This design was run with modified .lib files in place of the original ASAP7 PDK's. Gate delays, capacitances and power were changed (see the excerpt below), so these are not the results of the original ASAP7. The PDK's .lef, .gds and wire RC files are unchanged.

[config.mk]
export PLATFORM = asap7
export DESIGN_NAME = lsu_pmp_gate
export DESIGN_NICKNAME = d
export VERILOG_FILES = /design/src/rtl/lsu_pmp_gate.sv
export SDC_FILE = /design/constraint.sdc
export NUM_CORES = 1
export LEC_CHECK = 0
export ABC_CLOCK_PERIOD_IN_PS = 370
export BUFFER_PORTS_ARGS = -buffer_cell BUFx2_ASAP7_75t_R
export CAP_MARGIN = 20
export CORE_ASPECT_RATIO = 1.25
export CORE_MARGIN = 1.5
export CORE_UTILIZATION = 39
export CORNER = TC
export DETAILED_ROUTE_END_ITERATION = 10
export PLACE_DENSITY = 0.62
export REMOVE_ABC_BUFFERS = 1
export SYNTH_ARGS = -nofsm -noshare
export SYNTH_HDL_FRONTEND = slang
export SYNTH_SLANG_ARGS = --single-unit
export TC_NLDM_LIB_FILES = /design/modified/asap7sc7p5t_AO_RVT_TT_nldm_211120.lib /design/modified/asap7sc7p5t_INVBUF_RVT_TT_nldm_220122.lib /design/modified/asap7sc7p5t_OA_RVT_TT_nldm_211120.lib /design/modified/asap7sc7p5t_SIMPLE_RVT_TT_nldm_211120.lib /design/modified/asap7sc7p5t_SEQ_RVT_TT_nldm_220123.lib
[constraint.sdc]
# times in ps, capacitances in fF
create_clock -name clk -period 370 [get_ports clk]
set_input_delay 18.5 -clock clk [delete_from_list [all_inputs] [get_ports clk]]
set_output_delay 18.5 -clock clk [all_outputs]
set_load 1 [all_outputs]
[src/rtl/lsu_pmp_gate.sv]
// lsu_pmp_gate: single-outstanding LSU request gate doing alignment and PMP checks
// before the data bus, and returning precise faults with cause and tval.
module lsu_pmp_gate #(
  parameter int ADDR_WIDTH = 32,
  parameter int DATA_WIDTH = 32
) (
  input  logic                    clk,
  input  logic                    rst_n,
  input  logic                    req_valid,
  output logic                    req_ready,
  input  logic [ADDR_WIDTH-1:0]   req_addr,
  input  logic                    req_wr,
  input  logic [1:0]              req_size,
  input  logic [DATA_WIDTH-1:0]   req_wdata,
  input  logic [DATA_WIDTH/8-1:0] req_strb,
  input  logic                    flush,
  output logic [ADDR_WIDTH-1:0]   pmp_chk_addr,
  output logic [1:0]              pmp_chk_mode,
  input  logic                    pmp_pass,
  output logic                    bus_req_valid,
  input  logic                    bus_req_ready,
  output logic [ADDR_WIDTH-1:0]   bus_req_addr,
  output logic                    bus_req_wr,
  output logic [DATA_WIDTH-1:0]   bus_req_wdata,
  output logic [DATA_WIDTH/8-1:0] bus_req_strb,
  input  logic                    bus_rsp_valid,
  input  logic [DATA_WIDTH-1:0]   bus_rsp_rdata,
  input  logic                    bus_rsp_err,
  output logic                    rsp_valid,
  input  logic                    rsp_ready,
  output logic [DATA_WIDTH-1:0]   rsp_rdata,
  output logic                    rsp_fault,
  output logic [3:0]              rsp_cause,
  output logic [ADDR_WIDTH-1:0]   rsp_tval
);
  typedef enum logic [2:0] {IDLE, CHECK, BUS_REQ, BUS_WAIT, RESP} state_t;
  state_t                  state_q, state_d;
  logic [ADDR_WIDTH-1:0]   addr_q, addr_d;
  logic                    wr_q, wr_d;
  logic [1:0]              size_q, size_d;
  logic [DATA_WIDTH-1:0]   wdata_q, wdata_d;
  logic [DATA_WIDTH/8-1:0] strb_q, strb_d;
  logic                    fault_q, fault_d;
  logic [3:0]              cause_q, cause_d;
  logic [DATA_WIDTH-1:0]   rdata_q, rdata_d;
  logic                    drop_q, drop_d;
  logic                    misal, chk_en;
  // size 3 is decoded as word by testing size[1]
  assign misal  = (size_q == 2'd1 && addr_q[0]) || (size_q[1] && addr_q[1:0] != 2'b00);
  assign chk_en = state_q == CHECK && !misal;
  always_comb begin
    state_d = state_q;
    addr_d  = addr_q;
    wr_d    = wr_q;
    size_d  = size_q;
    wdata_d = wdata_q;
    strb_d  = strb_q;
    fault_d = fault_q;
    cause_d = cause_q;
    rdata_d = rdata_q;
    drop_d  = drop_q;
    case (state_q)
      IDLE: if (req_valid) begin
        addr_d  = req_addr;
        wr_d    = req_wr;
        size_d  = req_size;
        wdata_d = req_wdata;
        strb_d  = req_strb;
        fault_d = 1'b0;
        cause_d = 4'd0;
        rdata_d = '0;
        drop_d  = 1'b0;
        state_d = CHECK;
      end
      CHECK: begin
        state_d = flush ? IDLE : misal || !pmp_pass ? RESP : BUS_REQ;
        fault_d = !flush && (misal || !pmp_pass);
        cause_d = fault_d ? {2'b01, wr_q, !misal} : 4'd0;
      end
      BUS_REQ: begin
        drop_d  = drop_q || flush;
        state_d = bus_req_ready ? BUS_WAIT : BUS_REQ;
      end
      BUS_WAIT: begin
        drop_d = drop_q || flush;
        if (bus_rsp_valid) begin
          state_d = drop_d ? IDLE : RESP;
          rdata_d = wr_q || bus_rsp_err ? '0 : bus_rsp_rdata;
          fault_d = bus_rsp_err;
          cause_d = bus_rsp_err ? {2'b01, wr_q, 1'b1} : 4'd0;
        end
      end
      RESP: state_d = flush || rsp_ready ? IDLE : RESP;
      default: state_d = IDLE;
    endcase
  end
  always_ff @(posedge clk or negedge rst_n) begin
    if (!rst_n) begin
      state_q <= IDLE;
      addr_q  <= '0;
      wr_q    <= 1'b0;
      size_q  <= 2'd0;
      wdata_q <= '0;
      strb_q  <= '0;
      fault_q <= 1'b0;
      cause_q <= 4'd0;
      rdata_q <= '0;
      drop_q  <= 1'b0;
    end else begin
      state_q <= state_d;
      addr_q  <= addr_d;
      wr_q    <= wr_d;
      size_q  <= size_d;
      wdata_q <= wdata_d;
      strb_q  <= strb_d;
      fault_q <= fault_d;
      cause_q <= cause_d;
      rdata_q <= rdata_d;
      drop_q  <= drop_d;
    end
  end
  assign req_ready     = state_q == IDLE;
  assign pmp_chk_addr  = chk_en ? addr_q : '0;
  assign pmp_chk_mode  = chk_en ? (wr_q ? 2'b10 : 2'b01) : 2'b00;
  assign bus_req_valid = state_q == BUS_REQ;
  assign bus_req_addr  = addr_q;
  assign bus_req_wr    = wr_q;
  assign bus_req_wdata = wdata_q;
  assign bus_req_strb  = strb_q;
  assign rsp_valid     = state_q == RESP;
  assign rsp_rdata     = rdata_q;
  assign rsp_fault     = fault_q;
  assign rsp_cause     = cause_q;
  assign rsp_tval      = fault_q ? addr_q : '0;
endmodule
[asap7_excerpts/config.mk]
# Excerpt of asap7/config.mk
# A value set with ?= is a default, which the design's own settings replace.
export DONT_USE_CELLS          = *x1p*_ASAP7* *xp*_ASAP7*
export DONT_USE_CELLS          += SDF* ICG*
export IO_PLACER_H             ?= M4
export IO_PLACER_V             ?= M5
export PLACE_DENSITY ?= 0.60
export MIN_ROUTING_LAYER       ?= M2
export MIN_CLK_ROUTING_LAYER   ?= M4
export MAX_ROUTING_LAYER       ?= M7
[asap7_excerpts/tech.lef]
# Excerpt of asap7/lef/asap7_tech_1x_201209.lef
LAYER M1
  TYPE ROUTING ;
  DIRECTION VERTICAL ;
  PITCH 0.036 ;
  WIDTH 0.018 ;
END M1
LAYER M2
  TYPE ROUTING ;
  DIRECTION HORIZONTAL ;
  WIDTH 0.018 ;
  PITCH 0.045 0.036 ;
END M2
LAYER M3
  TYPE ROUTING ;
  DIRECTION VERTICAL ;
  PITCH 0.036 ;
  WIDTH 0.018 ;
END M3
LAYER M4
  TYPE ROUTING ;
  DIRECTION HORIZONTAL ;
  PITCH 0.048 ;
  WIDTH 0.024 ;
END M4
LAYER M5
  TYPE ROUTING ;
  DIRECTION VERTICAL ;
  PITCH 0.048 ;
  WIDTH 0.024 ;
END M5
LAYER M6
  TYPE ROUTING ;
  DIRECTION HORIZONTAL ;
  PITCH 0.064 ;
  WIDTH 0.032 ;
END M6
LAYER M7
  TYPE ROUTING ;
  DIRECTION VERTICAL ;
  PITCH 0.064 ;
  WIDTH 0.032 ;
  TYPE ROUTING ;
  DIRECTION VERTICAL ;
END M7
# Excerpt of asap7/lef/asap7sc7p5t_28_R_1x_220121a.lef
SITE asap7sc7p5t
  CLASS CORE ;
  SIZE 0.054 BY 0.270 ;
END asap7sc7p5t
[asap7_excerpts/setRC.tcl]
# Excerpt of asap7/setRC.tcl
# Resistance in kohm and capacitance in fF, per um of wire. Final timing uses extracted values instead.
set_layer_rc -layer M2 -resistance 4.62311E-02 -capacitance 1.84542E-01
set_layer_rc -layer M3 -resistance 3.63251E-02 -capacitance 1.53955E-01
set_layer_rc -layer M4 -resistance 2.03083E-02 -capacitance 1.89434E-01
set_layer_rc -layer M5 -resistance 1.93005E-02 -capacitance 1.71593E-01
set_layer_rc -layer M6 -resistance 1.18619E-02 -capacitance 1.76146E-01
set_layer_rc -layer M7 -resistance 1.25311E-02 -capacitance 1.47030E-01
set_wire_rc -signal -resistance 3.23151E-02 -capacitance 1.73323E-01
set_wire_rc -clock -resistance 5.13971E-02 -capacitance 1.44549E-01
[asap7_excerpts/modified/cells.lib]
/* Modified .lib (not the original ASAP7 values) */
/* Excerpt of the modified library that the flow read. It holds, for a selection of cell families,
   the type with the most total area after synthesis of the first run. It also covers part of the
   worst setup path after layout of the first run. Delay tables are given for some arcs of that
   path, cut to the rows and columns near its slews and loads. The other tables are samples, cut to
   their first index points. All files have the units and conditions of the first. Everything else
   is left out. */
/* /design/modified/asap7sc7p5t_AO_RVT_TT_nldm_211120.lib (modified) */
library (asap7sc7p5t_AO_RVT_TT_nldm_211120) {
  delay_model : table_lookup;
  capacitive_load_unit (1,ff);
  leakage_power_unit : "1pW";
  time_unit : "1ps";
  voltage_unit : "1V";
  nom_voltage : 0.7;
  lu_table_template (delay_template_7x7_x1) {
    variable_1 : input_net_transition;
    variable_2 : total_output_net_capacitance;
  }
  power_lut_template (power_template_7x7_x1) {
    variable_1 : input_transition_time;
    variable_2 : total_output_net_capacitance;
  }
  cell (AO21x1_ASAP7_75t_R) {
    area : 0.08748;
    leakage_power () {
      value : 61.8798;
    }
    pin (Y) {
      direction : output;
      function : "(A1 * A2) + (B)";
      timing () {
        related_pin : "A1";
        timing_sense : positive_unate;
        timing_type : combinational;
        cell_rise (delay_template_7x7_x1) {
          index_1 ("5, 10");
          index_2 ("0.72, 1.44, 2.88");
          values ( \
            "16.3236, 19.5276, 25.3494", \
            "17.4083, 20.6107, 26.4272" \
          );
        }
      }
      internal_power () {
        related_pin : "B";
        when : "(!A1 * !A2)";
        rise_power (power_template_7x7_x1) {
          index_1 ("5, 10");
          index_2 ("0.72, 1.44");
          values ( \
            "0.0909648, 0.0946134", \
            "0.0872208, 0.0906633" \
          );
        }
      }
    }
    pin (A1) {
      direction : input;
      capacitance : 0.394778;
    }
    pin (A2) {
      direction : input;
      capacitance : 0.404714;
    }
    pin (B) {
      direction : input;
      capacitance : 0.405223;
    }
  }
}
/* /design/modified/asap7sc7p5t_INVBUF_RVT_TT_nldm_220122.lib (modified) */
library (asap7sc7p5t_INVBUF_RVT_TT_nldm_211120) {
  lu_table_template (delay_template_7x7_x1) {
    variable_1 : input_net_transition;
    variable_2 : total_output_net_capacitance;
  }
  power_lut_template (power_template_7x7_x1) {
    variable_1 : input_transition_time;
    variable_2 : total_output_net_capacitance;
  }
  cell (BUFx2_ASAP7_75t_R) {
    area : 0.0729;
    pin (Y) {
      direction : output;
      function : "A";
      timing () {
        related_pin : "A";
        timing_sense : positive_unate;
        timing_type : combinational;
        cell_rise (delay_template_7x7_x1) {
          index_1 ("10, 20");
          index_2 ("1.44, 2.88");
          values ( \
            "23.4834, 27.5569", \
            "27.5375, 31.6386" \
          );
        }
      }
    }
    pin (A) {
      direction : input;
      capacitance : 0.373995;
    }
  }
  cell (BUFx6f_ASAP7_75t_R) {
    area : 0.1458;
    leakage_power () {
      value : 229.192;
    }
    pin (Y) {
      direction : output;
      function : "A";
      internal_power () {
        related_pin : "A";
        rise_power (power_template_7x7_x1) {
          index_1 ("5, 10");
          index_2 ("2.88, 5.76");
          values ( \
            "0.540777, 0.565273", \
            "0.529644, 0.552381" \
          );
        }
      }
    }
    pin (A) {
      direction : input;
      capacitance : 0.842009;
    }
  }
  cell (INVx1_ASAP7_75t_R) {
    area : 0.04374;
    leakage_power () {
      value : 29.1605;
    }
    pin (Y) {
      direction : output;
      function : "!A";
      timing () {
        related_pin : "A";
        timing_sense : negative_unate;
        timing_type : combinational;
        cell_rise (delay_template_7x7_x1) {
          index_1 ("40, 80");
          index_2 ("1.44, 2.88, 5.76");
          values ( \
            "19.6637, 26.8243, 37.9638", \
            "26.7171, 36.8037, 51.6036" \
          );
        }
      }
    }
    pin (A) {
      direction : input;
      capacitance : 0.613729;
    }
  }
}
/* /design/modified/asap7sc7p5t_OA_RVT_TT_nldm_211120.lib (modified) */
library (asap7sc7p5t_OA_RVT_TT_nldm_211120) {
  lu_table_template (delay_template_7x7_x1) {
    variable_1 : input_net_transition;
    variable_2 : total_output_net_capacitance;
  }
  cell (OA211x2_ASAP7_75t_R) {
    area : 0.11664;
    leakage_power () {
      value : 152.108;
    }
    pin (Y) {
      direction : output;
      function : "(A1 * B * C) + (A2 * B * C)";
      timing () {
        related_pin : "A1";
        timing_sense : positive_unate;
        timing_type : combinational;
        cell_rise (delay_template_7x7_x1) {
          index_1 ("5, 10, 20");
          index_2 ("1.44, 2.88");
          values ( \
            "34.6454, 40.1591", \
            "36.5011, 42.0216", \
            "40.5771, 46.0777" \
          );
        }
      }
    }
    pin (A1) {
      direction : input;
      capacitance : 0.409997;
    }
    pin (A2) {
      direction : input;
      capacitance : 0.434203;
    }
    pin (B) {
      direction : input;
      capacitance : 0.330802;
    }
    pin (C) {
      direction : input;
      capacitance : 0.339741;
    }
  }
}
/* /design/modified/asap7sc7p5t_SIMPLE_RVT_TT_nldm_211120.lib (modified) */
library (asap7sc7p5t_SIMPLE_RVT_TT_nldm_211120) {
  lu_table_template (delay_template_7x7_x1) {
    variable_1 : input_net_transition;
    variable_2 : total_output_net_capacitance;
  }
  cell (AND3x1_ASAP7_75t_R) {
    area : 0.08748;
    leakage_power () {
      value : 63.4788;
    }
    pin (Y) {
      direction : output;
      function : "(A * B * C)";
      timing () {
        related_pin : "B";
        timing_sense : positive_unate;
        timing_type : combinational;
        cell_rise (delay_template_7x7_x1) {
          index_1 ("40, 80, 160");
          index_2 ("0.72, 1.44, 2.88");
          values ( \
            "21.1791, 23.8706, 28.4498", \
            "25.265, 27.9747, 32.6398", \
            "30.8513, 33.7049, 38.4464" \
          );
        }
      }
    }
    pin (A) {
      direction : input;
      capacitance : 0.430521;
    }
    pin (B) {
      direction : input;
      capacitance : 0.403701;
    }
    pin (C) {
      direction : input;
      capacitance : 0.403172;
    }
  }
  cell (AND3x2_ASAP7_75t_R) {
    area : 0.10206;
    pin (Y) {
      direction : output;
      function : "(A * B * C)";
      timing () {
        related_pin : "B";
        timing_sense : positive_unate;
        timing_type : combinational;
        cell_rise (delay_template_7x7_x1) {
          index_1 ("20, 40");
          index_2 ("11.52, 23.04");
          values ( \
            "38.4598, 54.7332", \
            "41.5276, 57.8073" \
          );
        }
      }
    }
    pin (A) {
      direction : input;
      capacitance : 0.431034;
    }
    pin (B) {
      direction : input;
      capacitance : 0.402088;
    }
    pin (C) {
      direction : input;
      capacitance : 0.426403;
    }
  }
  cell (NAND2x1_ASAP7_75t_R) {
    area : 0.08748;
    leakage_power () {
      value : 59.3031;
    }
    pin (Y) {
      direction : output;
      function : "(!A) + (!B)";
      timing () {
        related_pin : "A";
        timing_sense : negative_unate;
        timing_type : combinational;
        cell_rise (delay_template_7x7_x1) {
          index_1 ("5, 10");
          index_2 ("0.72, 1.44, 2.88");
          values ( \
            "8.40545, 10.8065, 15.4895", \
            "9.79493, 12.2747, 16.9421" \
          );
        }
      }
    }
    pin (A) {
      direction : input;
      capacitance : 0.772343;
    }
    pin (B) {
      direction : input;
      capacitance : 0.772458;
    }
  }
  cell (NOR2x1_ASAP7_75t_R) {
    area : 0.08748;
    leakage_power () {
      value : 47.5964;
    }
    pin (Y) {
      direction : output;
      function : "(!A * !B)";
      timing () {
        related_pin : "A";
        timing_sense : negative_unate;
        timing_type : combinational;
        cell_rise (delay_template_7x7_x1) {
          index_1 ("5, 10, 20");
          index_2 ("0.72, 1.44");
          values ( \
            "8.83134, 11.501", \
            "10.2621, 12.9529", \
            "12.5337, 15.5278" \
          );
        }
      }
    }
    pin (A) {
      direction : input;
      capacitance : 0.86117;
    }
    pin (B) {
      direction : input;
      capacitance : 0.874775;
    }
  }
  cell (OR3x1_ASAP7_75t_R) {
    area : 0.08748;
    leakage_power () {
      value : 81.9928;
    }
    pin (Y) {
      direction : output;
      function : "(A) + (B) + (C)";
      timing () {
        related_pin : "A";
        timing_sense : positive_unate;
        timing_type : combinational;
        cell_rise (delay_template_7x7_x1) {
          index_1 ("5, 10");
          index_2 ("0.72, 1.44, 2.88");
          values ( \
            "13.0386, 16.0377, 21.7371", \
            "14.6808, 17.6742, 23.3826" \
          );
        }
      }
    }
    pin (A) {
      direction : input;
      capacitance : 0.396311;
    }
    pin (B) {
      direction : input;
      capacitance : 0.370552;
    }
    pin (C) {
      direction : input;
      capacitance : 0.370743;
    }
  }
  cell (TIEHIx1_ASAP7_75t_R) {
    area : 0.04374;
    leakage_power () {
      value : 0.534868;
    }
    pin (H) {
      direction : output;
      function : "1";
    }
  }
}
/* /design/modified/asap7sc7p5t_SEQ_RVT_TT_nldm_220123.lib (modified) */
library (asap7sc7p5t_SEQ_RVT_TT_nldm_220123) {
  lu_table_template (delay_template_7x7) {
    variable_1 : input_net_transition;
    variable_2 : total_output_net_capacitance;
  }
  power_lut_template (passive_power_template_7x1) {
    variable_1 : input_transition_time;
  }
  cell (DFFASRHQNx1_ASAP7_75t_R) {
    area : 0.37908;
    leakage_power () {
      value : 274.127;
    }
    pin (QN) {
      direction : output;
      function : "IQN";
      timing () {
        related_pin : "CLK";
        timing_sense : non_unate;
        timing_type : rising_edge;
        cell_fall (delay_template_7x7) {
          index_1 ("10, 20, 40");
          index_2 ("2.88, 5.76, 11.52, 23.04");
          values ( \
            "72.3927, 86.4932, 109.194, 149.905", \
            "75.9215, 90.0246, 112.727, 153.44", \
            "81.8726, 95.9799, 118.698, 159.38" \
          );
        }
      }
    }
    pin (CLK) {
      direction : input;
      capacitance : 0.36569;
      internal_power () {
        when : "(!D * !RESETN * !SETN * !QN)";
        rise_power (passive_power_template_7x1) {
          index_1 ("5, 10");
          values ( \
            "0.355129, 0.351264" \
          );
        }
      }
    }
    pin (D) {
      direction : input;
      capacitance : 0.443726;
    }
    pin (RESETN) {
      direction : input;
      capacitance : 0.584434;
    }
    pin (SETN) {
      direction : input;
      capacitance : 0.852766;
    }
    ff (IQN,IQNN) {
      clear : "!SETN";
      clocked_on : "CLK";
      next_state : "!D";
      preset : "!RESETN";
    }
  }
}
# results with the modified .lib
[Cells and area after synthesis of the first run, for the excerpt's cell types]
Cells by type
  DFFASRHQNx1: number 110, total area 41.699 um2
  BUFx6f: number 78, total area 11.372 um2
  AO21x1: number 107, total area 9.360 um2
  NOR2x1: number 106, total area 9.273 um2
  INVx1: number 111, total area 4.855 um2
  BUFx2: number 59, total area 4.301 um2
  AND3x1: number 41, total area 3.587 um2
  OR3x1: number 5, total area 0.437 um2
  NAND2x1: number 4, total area 0.350 um2
  OA211x2: number 1, total area 0.117 um2
  TIEHIx1: number 1, total area 0.044 um2
  other types (17): number 101, total area 11.402 um2
  all cells: number 724, total area 96.797 um2

[Worst setup path after layout of the first run, arc by arc]
Loads are pin plus wire capacitance. Wire resistance can move a delay away from a plain table lookup.
Launch
  path kind: register to output
  clock arrival at the launching flip-flop: 78.6 ps
Arcs
  DFFASRHQNx1: pins CLK->QN, edge in and out rise->fall, input wire delay 0.0 ps, input transition 30.8 ps, fanout 12, output load 8.02 fF, arc delay 101.9 ps
  INVx1: pins A->Y, edge in and out fall->rise, input wire delay 0.5 ps, input transition 77.4 ps, fanout 4, output load 1.94 fF, arc delay 29.7 ps
  AND3x2: pins B->Y, edge in and out rise->rise, input wire delay 0.1 ps, input transition 35.1 ps, fanout 34, output load 22.01 fF, arc delay 52.8 ps
  AND3x1: pins B->Y, edge in and out rise->rise, input wire delay 5.0 ps, input transition 79.9 ps, fanout 1, output load 0.92 fF, arc delay 26.0 ps
  BUFx2: pins A->Y, edge in and out rise->rise, input wire delay 0.1 ps, input transition 11.0 ps, fanout 1, output load 1.81 fF, arc delay 24.8 ps
End of the path
  arrival time: 319.7 ps
  required time: 351.5 ps
  setup slack: 31.8 ps

# results with the modified .lib
==> results.sh, run 1 <==
export IMPL_fin_skew_ps=4.62
export IMPL_diodes=0
export IMPL_clock_sinks=110
export IMPL_fin_ws_ps=31.8
export IMPL_synth_cells=724
export IMPL_cts_tree="built"
export IMPL_dp_cells=1074
export IMPL_synth_comb_area_leader="buffers and inverters"
export IMPL_power_density_nw_per_um2=15500
export IMPL_htree_levels=3
export IMPL_r2r_start="state_q[1]$_DFFE_PN0P_"
export IMPL_grt_pass1_vias=7028
export IMPL_io_pins=287
export IMPL_max_freq_ghz=2.96
export IMPL_synth_xor_area_share_pct=0
export IMPL_chipHeight_um=20.6
export IMPL_hpwl_um=1770
export IMPL_min_period_ps=338
export IMPL_pre_cts_ws_ps=82.8
export IMPL_vias=8019
export IMPL_drc=0
export IMPL_synthArstFlopShare_pct=100
export IMPL_nets=1387
export IMPL_gp_congestion=0.576
export IMPL_crit_family="flip-flops"
export IMPL_rows=64
export IMPL_first_pass_iters=3
export IMPL_clkLatencyLatePin_ps=79
export IMPL_drtIter0Drc=93
export IMPL_postSynthAreaPerCell_um2=0.134
export IMPL_crit_slowest_cell="DFFASRHQNx1"
export IMPL_ys_top_cells_by_area="DFFASRHQNx1 43%, BUFx6f 12%, AO21x1 9.7%"
export IMPL_ir_drop_uv=3850
export IMPL_criticalPathCategory="reg2out"
export IMPL_port_buffers=285
export IMPL_final_cells=1406
export IMPL_drtAntennaViolNets=0
export IMPL_critPathRequiredTime_ps=352
export IMPL_track_usage_pct=8.19
export IMPL_cap_violations=0
export IMPL_synth_most_common_cell="INVx1"
export IMPL_critPathBufInv=2
export IMPL_synth_main_ff_cell="DFFASRHQNx1"
export IMPL_power_w=0.00204
export IMPL_cts_buffers=9
export IMPL_core_um2=243
export IMPL_drt_total_wl_um=2500
export IMPL_grt_ovfl_total=0
export IMPL_synth_simple_gate_area_share_pct=18.6
export IMPL_timing_slew_headroom_pct=47.3
export IMPL_worst_setup_path_start_kind="register"
export IMPL_crit_path_cell_trace="INVx1 -> AND3x2 -> AND3x1 -> BUFx2"
export IMPL_grt_max_degree=93
export IMPL_setup_viol=0
export IMPL_crit_path_max_incr_delay_ps=102
export IMPL_path_max_fanout=34
export IMPL_worst_setup_path_end_kind="output pin"
export IMPL_clk_pin_slew_ps=33
export IMPL_dieWidth_um=17.1
export IMPL_synth_seq_area_share_pct=43.1
export IMPL_finalHoldViolations=0
export IMPL_synth_seq_cells=110
export IMPL_die_area_um2=352
export IMPL_hold_class="in2async"
export IMPL_synth_top_cell_area_share_pct=43.1
export IMPL_r2r_setup_slack_ps=55
export IMPL_via_per_inst=5.70
export IMPL_maxSlewViolCount=0
export IMPL_worstPathArrival_ps=320
export IMPL_rsz0062_at_grt="no"
export IMPL_post_cts_setup_buffers=0
export IMPL_synth_fa_ha_area_share_pct=0
export IMPL_syn2layout_area_growth_pct=35.4
export IMPL_initial_core_util_pct=39.9
export IMPL_path_depth=4
export IMPL_synth_compound_area_share_pct=11.2
export IMPL_drive_gt1_share_pct=50.1
export IMPL_cts_root_buf="BUFx4"
export IMPL_yosys_top_cells_count="111 x INVx1, 110 x DFFASRHQNx1, 107 x AO21x1, 106 x NOR2x1, 78 x BUFx6f"
export IMPL_worst_slew_pin_slew_ps=169
export IMPL_post_route_period_util_pct=91.4
export IMPL_synth_area_um2=96.8
export IMPL_yosys_area_top_type="DFFASRHQNx1"
export IMPL_status="finished clean"
export IMPL_grt_pass1_wl_um=3720
export IMPL_synth_cell_type_count=28
export IMPL_power_leakage_nw=62.3
export IMPL_cp_startpoint="state_q[0]$_DFFE_PN0P_"
export IMPL_reg2regPathDepth=5
export IMPL_clk_path_buf_depth=2
export IMPL_wire_per_inst_um=1.78
export IMPL_yosys_warnings=1
[path summary, 6_finish.rpt]
kind                                                end
setup / recovery                       pmp_chk_addr[26]
setup reg to reg           bus_req_wdata[9]$_DFFE_PN0P_
max in group asynchronous  bus_req_addr[10]$_DFFE_PN0P_
hold / removal                rsp_rdata[29]$_DFFE_PN0P_
hold reg to reg                      drop_q$_DFFE_PN0P_
min in group clk              rsp_rdata[31]$_DFFE_PN0P_
[per-stage QoR]
| stage | setup TNS (ps) | utilization, % | hold WS, ps | instance area [um2] |
|---|---|---|---|---|
| after CTS | 0 | 51.1 | -42.1 | 124 |
| after global placement | 0 | 43.9 | 26.4 | 106 |
| after detailed placement | 0 | 43.9 | 26.5 | 106 |
| final | 0 | 54.0 | 3.22 | 131 |
| after floorplan | -11486 | - | -3.72 | 80.3 |
| after global routing | 0 | 54.0 | -0.267 | 131 |
[cell families after synthesis]
group,count (synthesis)
buf+inv,295
compound gates,118
other cells,2
simple gates,199
flops,110
[metal layers]
metal,routed length (um),global-route usage [%],vias up
M1,-,-,3109
M4,391,4.96,139
M7,0,0,-
M2,875,17.6,4147
M6,0,0,0
M3,1110,15.1,622
M5,124,2.90,2
[what timing repair did]
item,in CTS,in global routing
endpoints found under the hold margin,128,39
hold buffers,219,99
setup endpoints to repair,0,34
resized for setup,0,1
[cell usage in the layout, fill, tap and decap left out]
cell type,n
NAND2x1,4
AND5x1,1
BUFx3,1
OAI21x1,1
BUFx16f,1
AOI22x1,3
NAND2x2,1
NOR2x1,106
AND2x2,3
AND3x1,40
AO221x1,1
OR3x1,5
TIEHIx1,110
TIELOx1,1
OR4x1,2
AO21x2,1
INVx2,2
AOI21x1,3
BUFx4,9
AND3x2,1
AO21x1,107
BUFx6f,11
DFFASRHQNx1,110
AND4x1,32
AOI211x1,1
INVx1,111
BUFx2,605
OR2x2,4
OA211x2,1
[final cells by class]
| cell class | count | area, um2 |
|---|---|---|
| fill | 1280 | 112 |
| clock inverter | 1 | 0.0583 |
| sequential | 110 | 41.7 |
| multi-input combinational | 317 | 28.8 |
| inverter | 112 | 4.91 |
| clock buffer | 13 | 1.46 |
| tap | 128 | 3.73 |
| tie | 111 | 4.86 |
| timing repair buffer | 614 | 45.6 |
[state kept, by name (all words and copies together) (netlist names)]
signal / cells
state_q: 3
bus_req_wr: 1
bus_req_strb: 4
size_q: 2
bus_req_addr: 32
drop_q: 1
rsp_rdata: 32
bus_req_wdata: 32
rsp_cause: 3
[where the power goes]
part	internal, W	leakage, nW	total (W)	switching, W
combinational	0.000623	44.3	0.00107	0.000452
clock	0.0000765	1.03	0.000168	0.0000915
sequential	0.000673	17.0	0.000793	0.000120
[tightest hold or removal path, delay by kind of cell]
kind / cells / cell delay [ps]
buffers and inverters: 4 / 103
Note: power is estimated with default switching activity, not from simulation.
==> run 2, diff against run 1 <==
==> constraint.sdc (replaced) <==
# times in ps, capacitances in fF
create_clock -name clk -period 370 [get_ports clk]
set_input_delay 111 -clock clk [delete_from_list [all_inputs] [get_ports clk]]
set_output_delay 111 -clock clk [all_outputs]
set_load 1 [all_outputs]
# results with the modified .lib
==> run 2 against run 1 <==
Largest cell class is now registers. Hold slack improved by 32 ps. Count of clock-buffer cells in the layout up 1. First-iteration DRC count increased by 44%. Register-to-register slack better by 31 ps. Via count fell by 18%. Final area is 15% lower. Maximum frequency shrank 9.1%. Utilization fell by 7.9 points. Critical path type unchanged. The run now ends with negative setup slack unresolved. Global-route usage fell by 0.48 points.
==> results.sh, run 2 (synthesized netlist as in run 1, its figures left out) <==
export IMPL_status="finished with violations"
export IMPL_failed_checks="negative setup slack"
export IMPL_worst_setup_path_end_kind="output pin"
export IMPL_worst_setup_path_start_kind="register"
export IMPL_layout_common_cells="244 x BUFx2, 110 x INVx1, 110 x DFFASRHQNx1, 110 x TIEHIx1, 107 x AO21x1"
export IMPL_gp_congestion=0.577
export IMPL_cap_violations=0
export IMPL_io_pins=287
export IMPL_power_density_nw_per_um2=17400
export IMPL_dp_cells=1079
export IMPL_grt_ovfl_total=0
export IMPL_fin_ws_ps=-2.10
export IMPL_first_pass_iters=3
export IMPL_drt_total_wl_um=2340
export IMPL_cts_buffers=9
export IMPL_min_period_ps=372
export IMPL_die_area_um2=352
export IMPL_worst_slew_pin_slew_ps=144
export IMPL_dieWidth_um=17.1
export IMPL_grt_pass1_wl_um=3410
export IMPL_rsz0062_at_grt="yes"
export IMPL_stdcell_area_um2=112
export IMPL_initial_core_util_pct=39.9
export IMPL_drive_gt1_share_pct=34.9
export IMPL_drtIter0Drc=134
export IMPL_hold_class="in2async"
export IMPL_fillCellCount=1318
export IMPL_clkLatencyLatePin_ps=80
export IMPL_setup_viol=18
export IMPL_power_leakage_nw=53.6
export IMPL_drc=0
export IMPL_criticalPathCategory="reg2out"
export IMPL_chipHeight_um=20.6
export IMPL_critPathRequiredTime_ps=259
export IMPL_clk_pin_slew_ps=32
export IMPL_via_per_inst=5.96
export IMPL_fin_skew_ps=4.33
export IMPL_track_usage_pct=7.71
export IMPL_wire_per_inst_um=2.11
export IMPL_vias=6602
export IMPL_max_freq_ghz=2.69
export IMPL_placed_area_um2=107
export IMPL_worstPathArrival_ps=261
export IMPL_clk_path_buf_depth=2
export IMPL_final_setup_tns_ps=-19.5
export IMPL_syn2layout_area_growth_pct=15.7
export IMPL_cts_root_buf="BUFx4"
export IMPL_cts_tree="built"
export IMPL_final_common_cell="BUFx2"
export IMPL_diodes=0
export IMPL_core_um2=243
export IMPL_clock_sinks=110
export IMPL_final_cells=1107
export IMPL_grt_max_degree=47
export IMPL_hpwl_um=1770
export IMPL_nets=1088
export IMPL_post_route_period_util_pct=101
export IMPL_pre_cts_ws_ps=64.2
export IMPL_rows=64
export IMPL_finalHoldViolations=0
export IMPL_port_buffers=285
export IMPL_timing_slew_headroom_pct=55.2
export IMPL_maxSlewViolCount=0
export IMPL_path_max_fanout=6
export IMPL_grt_pass1_vias=5875
export IMPL_drtAntennaViolNets=0
export IMPL_hold_ws_ps=35.6
export IMPL_htree_levels=3
export IMPL_ir_drop_uv=4260
export IMPL_postCtsHoldBufs=0
[run 2: changes by cell type in the layout (fill, tap and decap cells not counted)]
cell and delta:
AND3x2 -1, BUFx2 -361, AND3x4 +1, BUFx6f +13
BUFx4f +2, BUFx3 +43, BUFx10 +1, AND2x2 -1
AND2x6 +1, BUFx12f +3, AND2x4 +1, INVx1 -1
[run 2: final timing paths]
kind,from,end,slack (ps),cells past startpoint
min reg2reg,drop_q$_DFFE_PN0P_,drop_q$_DFFE_PN0P_,56,1
max reg2reg,state_q[1]$_DFFE_PN0P_,rsp_rdata[1]$_DFFE_PN0P_,86,8
min in group clk,req_wdata[3],bus_req_wdata[3]$_DFFE_PN0P_,47,2
max,state_q[0]$_DFFE_PN0P_,pmp_chk_addr[15],-2,5
max in group asynchronous,rst_n,bus_req_addr[22]$_DFFE_PN0P_,233,2
min,rst_n,rsp_cause[2]$_DFFE_PN0P_,36,1
[run 2: what timing repair did]
action | CTS | global route
setup buffers | 3 | 7
resized for setup | 33 | 25
pin swaps | 4 | 10
cloned | 2 | 2
endpoints found under the setup margin | 34 | 41
[run 2: routing by layer]
layer | track usage (%) | part of all wire [%] | wire (um)
M2 | 16.9 | 36 | 852
M3 | 12.3 | 39 | 921
M4 | 5.75 | 17 | 394
M5 | 3.93 | 7.4 | 173
M6 | 0 | 0 | 0
M7 | 0 | 0 | 0
[run 2: layout make-up]
cell class / count / area (um2) / share of cell area, %
Clock buffer: 14 / 1.62 / 1.45
Tap cell: 128 / 3.73 / 3.33
Timing Repair Buffer: 314 / 26.0 / 23.2
Sequential cell: 110 / 41.7 / 37.2
Tie cell: 111 / 4.86 / 4.34
Inverter: 112 / 4.93 / 4.40
Multi-Input combinational cell: 318 / 29.1 / 26.0
[run 2: stage by stage]
| step | total power [W] | utilization (%) |
|---|---|---|
| after floorplan | 0.00134 | - |
| after global placement | 0.00170 | 44.2 |
| after detailed placement | 0.00170 | 44.2 |
| after CTS | 0.00191 | 45.4 |
| after global routing | 0.00204 | 46.1 |
| final | 0.00195 | 46.1 |
[run 2: worst max-delay path, stage by stage, from the launching register on]
cell	delay (ps)
DFFASRHQNx1	70
INVx1	19
AND3x4	26
BUFx6f	25
AND3x1	17
BUFx2	22
[run 2: power breakdown]
group	total (W)	internal, W	switching [W]	leakage (nW)
Clock	0.000174	0.0000833	0.0000912	1.12
Sequential	0.000784	0.000672	0.000112	17.0
Combinational	0.000992	0.000557	0.000435	35.5
==> run 3, diff against run 2 <==
--- a/config.mk
+++ b/config.mk
@@ -13,7 +13,7 @@
 export CORE_UTILIZATION = 39
 export CORNER = TC
 export DETAILED_ROUTE_END_ITERATION = 10
-export PLACE_DENSITY = 0.62
+export PLACE_DENSITY_LB_ADDON = 0.2
 export REMOVE_ABC_BUFFERS = 1
 export SYNTH_ARGS = -nofsm -noshare
 export SYNTH_HDL_FRONTEND = slang
# results with the modified .lib
==> run 3 against run 2 <==
The flow now finishes without violations. Sequential share of layout area shrank 0.097 points. Clock skew up 1.3 ps. Global-route usage fell by 0.10 points. Largest cell class unchanged. Combinational power shrank 2.0%.
==> results.sh, run 3 (synthesized netlist as in run 1, its figures left out) <==
export IMPL_critPathRequiredTime_ps=259
export IMPL_worstPathArrival_ps=258
export IMPL_hold_class="in2async"
export IMPL_gp_congestion=0.582
export IMPL_diodes=0
export IMPL_min_period_ps=369
export IMPL_vias=6672
export IMPL_power_w=0.00196
export IMPL_max_freq_ghz=2.71
export IMPL_clk_pin_slew_ps=37
export IMPL_path_max_fanout=17
export IMPL_rows=64
export IMPL_clkLatencyLatePin_ps=81
export IMPL_clock_sinks=110
export IMPL_fin_util_pct=46.3
export IMPL_chipHeight_um=20.6
export IMPL_core_um2=243
export IMPL_drtAntennaViolNets=0
export IMPL_worst_slew_pin_slew_ps=135
export IMPL_clk_path_buf_depth=2
export IMPL_track_usage_pct=7.61
export IMPL_power_leakage_nw=54.0
export IMPL_htree_levels=3
export IMPL_postCtsHoldBufs=0
export IMPL_fin_skew_ps=5.65
export IMPL_grt_pass1_vias=6031
export IMPL_rsz0062_at_grt="yes"
export IMPL_grt_ovfl_total=0
export IMPL_cap_violations=0
export IMPL_cts_tree="built"
export IMPL_setup_viol=0
export IMPL_drive_gt1_share_pct=35.3
export IMPL_criticalPathCategory="reg2out"
export IMPL_dieWidth_um=17.1
export IMPL_hpwl_um=1750
export IMPL_timing_slew_headroom_pct=57.7
export IMPL_grt_max_degree=54
export IMPL_drc=0
export IMPL_via_per_inst=6.02
export IMPL_post_route_period_util_pct=99.8
export IMPL_wire_per_inst_um=2.12
export IMPL_finalHoldViolations=0
export IMPL_worst_setup_path_start_kind="register"
export IMPL_first_pass_iters=2
export IMPL_maxSlewViolCount=0
export IMPL_port_buffers=285
export IMPL_nets=1088
export IMPL_initial_core_util_pct=39.9
export IMPL_die_area_um2=352
export IMPL_layout_common_cells="249 x BUFx2, 110 x INVx1, 110 x DFFASRHQNx1, 110 x TIEHIx1"
export IMPL_drtIter0Drc=121
export IMPL_cts_root_buf="BUFx4"
export IMPL_io_pins=287
export IMPL_grt_pass1_wl_um=3390
export IMPL_status="finished clean"
export IMPL_final_setup_tns_ps=0
export IMPL_power_density_nw_per_um2=17400
export IMPL_syn2layout_area_growth_pct=16.0
export IMPL_worst_setup_path_end_kind="output pin"
export IMPL_final_common_cell="BUFx2"
export IMPL_ir_drop_uv=3850
export IMPL_drt_total_wl_um=2350
export IMPL_cts_buffers=9
## run 3: repair_timing
| action | 4_1_cts | 5_1_grt |
|---|---|---|
| setup buffers | 4 | 6 |
| resized for setup | 8 | 40 |
| cloned | 1 | 5 |
| endpoints found under the setup margin | 35 | 36 |
| pin swaps | 4 | 9 |
## run 3: path summary, 6_finish.rpt
path / start / to / slack, ps / depth (start not counted)
hold reg to reg: rsp_cause[0]$_DFFE_PN0P_ / rsp_cause[0]$_DFFE_PN0P_ / 55 / 1
setup / recovery: state_q[0]$_DFFE_PN0P_ / pmp_chk_addr[11] / 0.6 / 4
min in group clk: req_wdata[13] / bus_req_wdata[13]$_DFFE_PN0P_ / 44 / 2
hold / removal: rst_n / state_q[0]$_DFFE_PN0P_ / 32 / 1
setup reg to reg: state_q[2]$_DFFE_PN0P_ / bus_req_addr[23]$_DFFE_PN0P_ / 85 / 7
max in group asynchronous: rst_n / bus_req_addr[21]$_DFFE_PN0P_ / 225 / 2
## run 3: area by class of cell
| cell class | instances | area (um2) |
|---|---|---|
| multi-input cells | 321 | 29.8 |
| repair buffers | 311 | 25.2 |
| fillers | 1374 | 130 |
| tie cells | 111 | 4.86 |
| well taps | 128 | 3.73 |
| flip-flops and latches | 110 | 41.7 |
| clock buffers | 12 | 1.68 |
| inverters | 112 | 4.93 |
| clock inverters | 4 | 0.335 |
## run 3: through the flow
stage	hold slack, ps	cell area [um2]	setup slack, ps	cells
final	32.3	112	0.619	1109
after global routing	28.2	112	-11.7	1109
after CTS	31.5	110	-1.86	1098
after detailed placement	57.2	107	48.7	1077
after global placement	56.6	107	53.3	1077
after floorplan	54.5	80.3	-160	650
## run 3: per-layer routing
layer  wire length, um  part of all wire (%)  track usage (%)  vias up
M1                   -                     -                -     2520
M2                 870                    37             16.3     3500
M3                 939                    40             12.3      508
M4                 369                    16             5.90      144
M5                 173                   7.4             3.75        0
M6                   0                     0                0        0
M7                   0                     0                0        -
## run 3: worst max-delay path, stage by stage, from the launching register on
cell,delay [ps]
DFFASRHQNx1,77
INVx2,25
AND3x4,28
AND3x1,20
BUFx3,20
## run 3: power by group
part	switching (W)	leakage [nW]	internal (W)
Combinational	0.000436	35.6	0.000535
Clock	0.000104	1.47	0.0000988
Sequential	0.000109	17.0	0.000672
Total	0.000650	54.0	0.00131
